$ cat config.mk
export PLATFORM = asap7
export DESIGN_NAME = rx_width_upsizer
export DESIGN_NICKNAME = d
export VERILOG_FILES = /design/src/rtl/rx_width_upsizer.sv
export SDC_FILE = /design/constraint.sdc
export NUM_CORES = 1
export LEC_CHECK = 0
export BUFFER_PORTS_ARGS = -buffer_cell BUFx3_ASAP7_75t_R
export CORE_ASPECT_RATIO = 1.75
export CORE_MARGIN = 1
export CORE_UTILIZATION = 40
export CORNER = TC
export DETAILED_ROUTE_END_ITERATION = 10
export HOLD_SLACK_MARGIN = 12.0
export SYNTH_ARGS = -nofsm -noshare
export SYNTH_HDL_FRONTEND = slang
export SYNTH_SLANG_ARGS = --single-unit
$ cat constraint.sdc
# times in ps, capacitances in fF
create_clock -name notclk_4f -period 520 [get_ports notclk_4f]
set_input_delay 104 -clock notclk_4f [delete_from_list [all_inputs] [get_ports notclk_4f]]
set_output_delay 104 -clock notclk_4f [all_outputs]
set_load 0.5 [all_outputs]
$ cat src/rtl/rx_width_upsizer.sv
// Narrow-to-wide lane packer for the PHY receive path: packs RATIO beats of IN_W
// bits into one word, with valid/ready on both sides, lane-order select and partial flush.
module rx_width_upsizer #(
    parameter int IN_W      = 8,
    parameter int RATIO     = 4,
    parameter bit MSB_FIRST = 1'b1,
    parameter int CNT_W     = 16
) (
    input  logic                  notclk_4f,
    input  logic                  reset,
    input  logic [IN_W-1:0]       data_in,
    input  logic                  valid_in,
    output logic                  ready_out,
    input  logic                  flush,
    output logic [IN_W*RATIO-1:0] data_out,
    output logic [RATIO-1:0]      keep_out,
    output logic                  valid_out,
    input  logic                  ready_in,
    output logic [CNT_W-1:0]      word_count
);

    localparam int OUT_W = IN_W * RATIO;
    localparam int CW    = $clog2(RATIO);
    localparam logic [CW-1:0] LAST = CW'(RATIO - 1);

    logic [CW-1:0]    cnt;
    logic [OUT_W-1:0] acc;
    logic [RATIO-1:0] acc_keep;
    logic             flush_pend;

    logic [CW-1:0]    lane;
    logic [OUT_W-1:0] beat_word;
    logic [RATIO-1:0] beat_keep;
    logic             last_beat;
    logic             accept;
    logic             handoff;
    logic             slot_free;

    assign last_beat = (cnt == LAST);
    // Only the completing beat needs a free output slot; earlier beats go to the accumulator.
    assign ready_out = !flush_pend && !(last_beat && valid_out && !ready_in);
    assign accept    = valid_in && ready_out;
    assign handoff   = valid_out && ready_in;
    assign slot_free = !valid_out || ready_in;

    always_comb begin
        lane      = MSB_FIRST ? (LAST - cnt) : cnt;
        beat_word = '0;
        beat_keep = '0;
        for (int i = 0; i < RATIO; i++) begin
            if (lane == CW'(i)) begin
                beat_word[i*IN_W +: IN_W] = data_in;
                beat_keep[i]              = 1'b1;
            end
        end
    end

    always_ff @(posedge notclk_4f) begin
        if (reset) begin
            cnt        <= '0;
            acc        <= '0;
            acc_keep   <= '0;
            flush_pend <= 1'b0;
            data_out   <= '0;
            keep_out   <= '0;
            valid_out  <= 1'b0;
            word_count <= '0;
        end else begin
            if (handoff) begin
                valid_out  <= 1'b0;
                word_count <= word_count + CNT_W'(1);
            end

            if (accept) begin
                if (last_beat) begin
                    data_out  <= acc | beat_word;
                    keep_out  <= '1;
                    valid_out <= 1'b1;
                    cnt       <= '0;
                    acc       <= '0;
                    acc_keep  <= '0;
                end else begin
                    acc      <= acc | beat_word;
                    acc_keep <= acc_keep | beat_keep;
                    cnt      <= cnt + CW'(1);
                    if (flush) begin
                        flush_pend <= 1'b1;
                    end
                end
            end else if (flush && cnt != '0) begin
                flush_pend <= 1'b1;
            end

            // No beat can be accepted while flush_pend is set, so this never races the load above.
            if (flush_pend && slot_free) begin
                data_out   <= acc;
                keep_out   <= acc_keep;
                valid_out  <= 1'b1;
                cnt        <= '0;
                acc        <= '0;
                acc_keep   <= '0;
                flush_pend <= 1'b0;
            end
        end
    end

endmodule

==> results of run 1 <==
==> placed cells by master (no fill, tap or decap), types with 3 or more instances in the layout <==
cell type / netlist / final
AND3x1: 13 / 13
AOI211x1: 24 / 24
AOI22x1: 8 / 8
DFFHQNx1: 92 / 92
OR4x1: 8 / 8
BUFx3: 4 / 70
INVx1: 61 / 61
AOI21x1: 28 / 28
NOR2x2: 4 / 4
OR3x1: 9 / 9
AND2x2: 7 / 7
OAI21x1: 3 / 3
NOR2x1: 16 / 16
NAND2x1: 26 / 26
BUFx4: 0 / 9
OR2x2: 8 / 8
AND5x1: 5 / 5
OA21x2: 29 / 29
AO21x1: 8 / 8
AOI221x1: 12 / 12
==> cells by family after synthesis <==
group           after synthesis  share of synthesized area
simple gates                101                      0.164
buf+inv                      87                     0.0909
xor+xnor                      2                    0.00554
flops                        92                      0.463
compound gates              117                      0.276
==> final cells by class <==
class / instances / area [µm²] / area share
timing repair buffer: 71 / 6.27 / 0.0939
tap: 116 / 3.38 / 0.0507
clock buffer: 13 / 1.62 / 0.0242
multi-input combinational: 220 / 25.8 / 0.387
inverter: 61 / 2.67 / 0.0400
sequential: 92 / 26.8 / 0.402
clock inverter: 2 / 0.190 / 0.00284
==> routing by layer <==
metal | vias up | track usage | share of wire
M2 | 1995 | 0.145 | 0.39
M1 | 1466 | - | -
M4 | 45 | 0.0191 | 0.052
M3 | 147 | 0.148 | 0.52
M5 | 0 | 0.0256 | 0.035
M6 | 0 | 0 | 0
M7 | - | 0 | 0
==> report_power, final <==
group | internal, W | switching (W) | total, W | leakage (nW)
Clock | 0.0000598 | 0.0000692 | 0.000129 | 2.29
Combinational | 0.0000348 | 0.0000388 | 0.0000736 | 35.8
Sequential | 0.000232 | 0.0000110 | 0.000243 | 20.4
==> critical path: stages, from the launching register on <==
cell      delay, ps
DFFHQNx1         74
OR4x1            56
NAND3x1          22
BUFx3            35
AND2x2          101
AOI211x1         49
==> how the worst max path moves through the flow <==
| stage | endpoint | startpoint |
|---|---|---|
| floorplan | acc[19] | ready_in |
| global route | data_out[21] | cnt[1] |
| CTS | data_out[21] | valid_out |
| global placement | data_out[19] | ready_in |
| detailed placement | data_out[21] | ready_in |
| finish | data_out[21] | cnt[0] |
==> synthesized netlist by cell type (3+ instances only) <==
| cell type | n |
|---|---|
| OR3x1 | 9 |
| OR2x2 | 8 |
| OA21x2 | 29 |
| BUFx3 | 4 |
| AOI21x1 | 28 |
| AND3x1 | 13 |
| BUFx2 | 18 |
| NAND2x1 | 26 |
| OR4x1 | 8 |
| AOI22x1 | 8 |
| OAI21x1 | 3 |
| BUFx12f | 3 |
| AO21x1 | 8 |
| AOI221x1 | 12 |
| NOR2x2 | 4 |
| INVx1 | 61 |
| AOI211x1 | 24 |
| DFFHQNx1 | 92 |
| NOR2x1 | 16 |
| AND5x1 | 5 |
| AND2x2 | 7 |
==> stage by stage <==
step           utilization  total power [W]
2_1_floorplan            -         0.000306
3_3_place_gp         0.460         0.000326
3_5_place_dp         0.460         0.000327
4_1_cts              0.473         0.000449
5_1_grt              0.473         0.000459
6_report             0.473         0.000445
==> sequential cells by signal, indices dropped and copies added, names as in the netlist <==
signal	flops
acc	32
data_out	32
word_count	16
acc_keep	4
keep_out	4
cnt	2
flush_pend	1
valid_out	1
==> flow_summary_export.csv, run 1 <==
group,metric,value,unit
yosys,postSynthRegisterBits,92,
die,boundaryPins,67,
job,max_cap_viol_count,0,
setup_path,timing.critical_path.required,576,ps
detailed_routing,drtIter0Drc,55,
placement,placedInstanceArea,65.0,µm²
clock_tree,cts_tree,"done",
die,die_height,17.9,µm
detailed_routing,vias,3653,
sta,slew_headroom,0.421,
placement,port-buffer-count,66,
global_routing,grt_pass1_vias,3578,
power_and_ir_drop,max-vdd-ir-drop,1850,µV
global_routing,globalRoute.totalOverflow,0,
detailed_routing,post-route-drc-count,0,
yosys,synth_cell_type_count,29,
sta,setup_viol,0,
clock_tree,worst_skew_pair.late_latency,65,ps
yosys,synth_largest_area_cell,"DFFHQNx1",
die,initial_utilization,0.410,
yosys,seq_area_frac_synth,0.463,
clock_tree,cts_sink_cnt,92,
detailed_routing,wl_m3,568,µm
cells_and_area,drive_above_1_share,0.307,
worst_hold_path,worstHoldPathCells,1,
clock_tree,cts.clk_slew.worst_paths,27,ps
setup_path,start_of_the_worst_register_to_register_path,"cnt[0]",
cells_and_area,syn_to_final_growth,15.3,%
yosys,netlist.area_leader.share,0.463,
clock_tree,cts.repair.resized,0,
cells_and_area,fillerInstances,739,
cells_and_area,antennaDiodeCount,0,
status,outcome,"finished clean",
detailed_routing,dr_wl_m4,57,µm
sta,final.setup.tns,0,ps
yosys,synthCells,399,
sta,timing.fmax,2.81,GHz
sta,holdWs,53.2,ps
detailed_routing,postRouteAntennaNets,0,
placement,placed_cells,560,
placement,placement.setup.worst_slack,115,ps
die,die_width,11.1,µm
setup_path,ff2ff_setup_slack,164,ps
setup_path,arrival,412,ps
die,core,141,µm²
cells_and_area,fin_nets,468,
detailed_routing,routed_wire_length_per_instance,1.89,µm
global_routing,grt_first_pass_wirelength,1750,µm
power_and_ir_drop,leakage,58.4,nW
yosys,dominantRegCellSynth,"DFFHQNx1",
yosys,postSynthNetCount,412,
placement,gp_congestion,0.516,
setup_path,kind_of_critical_path,"reg2reg",
worst_hold_path,hold_path_end,"acc[30]",
detailed_routing,totalWireLength,1090,µm
yosys,synth.avg_cell_area,0.145,µm²
sta,unrepaired_setup_endpoints_after_global_routing,"no",
setup_path,critPathCaptureType,"register",
die,dieArea,199,µm²
yosys,synth_warnings,1,
cells_and_area,postLayoutCellArea,66.8,µm²
clock_tree,cts_hold_buffers,0,
clock_tree,tritoncts.num_buffers,9,
sta,tightest_slew,185,ps
global_routing,largest_net_degree_at_the_start_of_global_routing,37,
clock_tree,cts.root.buffer_cell,"BUFx4",
sta,fin_ws,164,ps
sta,fin_skew,5.21,ps
detailed_routing,detailedRoute.firstPassIterationCount,4,
yosys,synth_top_cells_by_area,"DFFHQNx1 46%, AOI211x1 7.3%, AOI21x1 5.6%",
setup_path,critPathLaunchType,"register",
yosys,synthArstFlopShare,0,
sta,period_minus_slack,356,ps
worst_hold_path,holdCritStartpoint,"acc[30]",
clock_tree,cts_setup_buffers,0,
power_and_ir_drop,pwr_density_cell,6670,nW/µm²
setup_path,rr_endpoint,"data_out[21]",
clock_tree,clk_path_buf_depth,2,
cells_and_area,number_of_standard_cells_in_the_layout_taps_in_and_fillers_out,575,
sta,maxSlewViolCount,0,
placement,place_hpwl,790,µm
yosys,cell_area_after_technology_mapping,57.9,µm²
worst_hold_path,timing.hold.worst.class,"reg2reg",
setup_path,cp_max_fo,36,
global_routing,grt_usage,0.0697,
detailed_routing,routed_m2_length,421,µm
clock_tree,cts_htree_levels,3,
sta,min_period_over_period,0.685,
die,placementRows,58,
detailed_routing,vias_per_cell,6.35,
sta,timing.final.hold_violations,0,
setup_path,worstRegToRegCells,5,
(Power assumes the default switching activity.)
==> run 2: changes to the inputs <==
Clock period 520 ps to 319 ps, I/O delays scaled along.
==> flow_summary_export.csv, run 2 (same netlist as run 1, synthesis figures left out) <==
group,metric,value,unit
detailed_routing,drtIter0Drc,58,
setup_path,critPathLaunchType,"register",
setup_path,arrival,241,ps
global_routing,grt_usage,0.0687,
cells_and_area,fillerInstances,732,
die,dieArea,199,µm²
sta,timing.final.hold_violations,0,
cells_and_area,syn_to_final_growth,15.8,%
sta,setup_viol,0,
cells_and_area,top_regs,"acc: 32 flops, data_out: 32 flops, word_count: 16 flops",
sta,period_minus_slack,305,ps
cells_and_area,most_common_cell_after_layout_fill_and_taps_aside,"DFFHQNx1",
die,die_height,17.9,µm
power_and_ir_drop,max-vdd-ir-drop,2750,µV
clock_tree,tritoncts.num_buffers,9,
placement,placedInstanceArea,65.4,µm²
setup_path,worstRegToRegCells,5,
sta,min_period_over_period,0.956,
clock_tree,cts.clk_slew.worst_paths,26,ps
clock_tree,cts_hold_buffers,0,
worst_hold_path,worstHoldPathCells,3,
cells_and_area,postLayoutCellArea,67.1,µm²
die,core,141,µm²
sta,tightest_slew,113,ps
detailed_routing,vias_per_cell,6.24,
die,die_width,11.1,µm
detailed_routing,vias,3607,
sta,maxSlewViolCount,0,
sta,unrepaired_setup_endpoints_after_global_routing,"no",
sta,timing.fmax,3.28,GHz
clock_tree,clk_path_buf_depth,2,
job,max_cap_viol_count,0,
die,boundaryPins,67,
setup_path,cpPeakStageDelay,74,ps
global_routing,grt_first_pass_wirelength,1750,µm
detailed_routing,postRouteAntennaNets,0,
power_and_ir_drop,pwr_density_cell,10700,nW/µm²
cells_and_area,fraction_of_the_core_area_covered_by_cells_at_the_end_of_the_flow,0.475,
setup_path,critPathCaptureType,"output pin",
sta,final.setup.tns,0,ps
cells_and_area,fin_nets,473,
setup_path,timing.critical_path.required,255,ps
clock_tree,cts_setup_buffers,0,
detailed_routing,post-route-drc-count,0,
detailed_routing,routed_wire_length_per_instance,1.88,µm
status,outcome,"finished clean",
detailed_routing,totalWireLength,1090,µm
clock_tree,cts_sink_cnt,92,
clock_tree,cts_htree_levels,3,
die,placementRows,58,
placement,place_hpwl,820,µm
sta,fin_skew,5.22,ps
cells_and_area,drive_above_1_share,0.312,
setup_path,cp_max_fo,7,
setup_path,kind_of_critical_path,"reg2out",
placement,port-buffer-count,66,
clock_tree,worst_skew_pair.late_latency,65,ps
global_routing,globalRoute.totalOverflow,0,
global_routing,largest_net_degree_at_the_start_of_global_routing,29,
global_routing,grt_pass1_vias,3642,
clock_tree,cts_tree,"done",
detailed_routing,detailedRoute.firstPassIterationCount,2,
cells_and_area,antennaDiodeCount,0,
worst_hold_path,timing.hold.worst.class,"in2reg",
setup_path,crit_chain,"OR4x1, AND2x2, BUFx3",
clock_tree,cts.repair.resized,0,
setup_path,critPathSlowestCell,"DFFHQNx1",
placement,gp_congestion,0.528,
die,initial_utilization,0.410,
power_and_ir_drop,leakage,59.1,nW
sta,slew_headroom,0.646,
cells_and_area,layout_common_cells,"92 x DFFHQNx1, 74 x BUFx3, 61 x INVx1",
clock_tree,cts.root.buffer_cell,"BUFx4",
## run 2: changes by cell type in the layout (fill, tap and decap cells not counted), sizes merged
cell  change
INV       -1
BUF       +4
## run 2: power breakdown
part / internal, W / total, W / switching [W]
Sequential: 0.000378 / 0.000396 / 0.0000181
Combinational: 0.0000587 / 0.000122 / 0.0000630
Clock: 0.0000923 / 0.000201 / 0.000109
Total: 0.000528 / 0.000719 / 0.000190
## run 2: final cells by class
cell class	instances	area (µm²)	share of cell area
Clock buffer	12	1.55	0.0230
Clock inverter	1	0.0729	0.00109
Inverter	61	2.67	0.0398
Multi-Input combinational cell	220	25.8	0.385
Sequential cell	92	26.8	0.400
Tap cell	116	3.38	0.0504
Timing Repair Buffer	76	6.77	0.101
## run 2: critical path: cells and delay by family, from the launching register on
kind	cells	cell delay, ps
and+or+nand+nor	2	86
DFF	1	74
buffers and inverters	1	17
## run 2: layer usage
metal / track usage / routed length, µm
M7: 0 / 0
M4: 0.0189 / 52
M2: 0.141 / 426
M5: 0.0219 / 30
M3: 0.150 / 578
M6: 0 / 0
## run 2: through the flow
step / total power [W] / hold WS [ps] / setup WS (ps) / instances
after floorplan: 0.000498 / 51.4 / 39.1 / 399
after global placement: 0.000534 / 53.5 / 36.2 / 565
after detailed placement: 0.000535 / 53.7 / 33.8 / 565
after CTS: 0.000725 / 26.6 / 12.0 / 578
after global routing: 0.000740 / 24.8 / 6.41 / 578
final: 0.000719 / 27.7 / 14.2 / 578
## run 2: worst paths after layout
check             slack, ps       start        end
hold / removal           28  data_in[7]    acc[15]
setup reg to reg         46   valid_out    acc[20]
setup / recovery         14   valid_out  ready_out
hold reg to reg          53     acc[10]    acc[10]
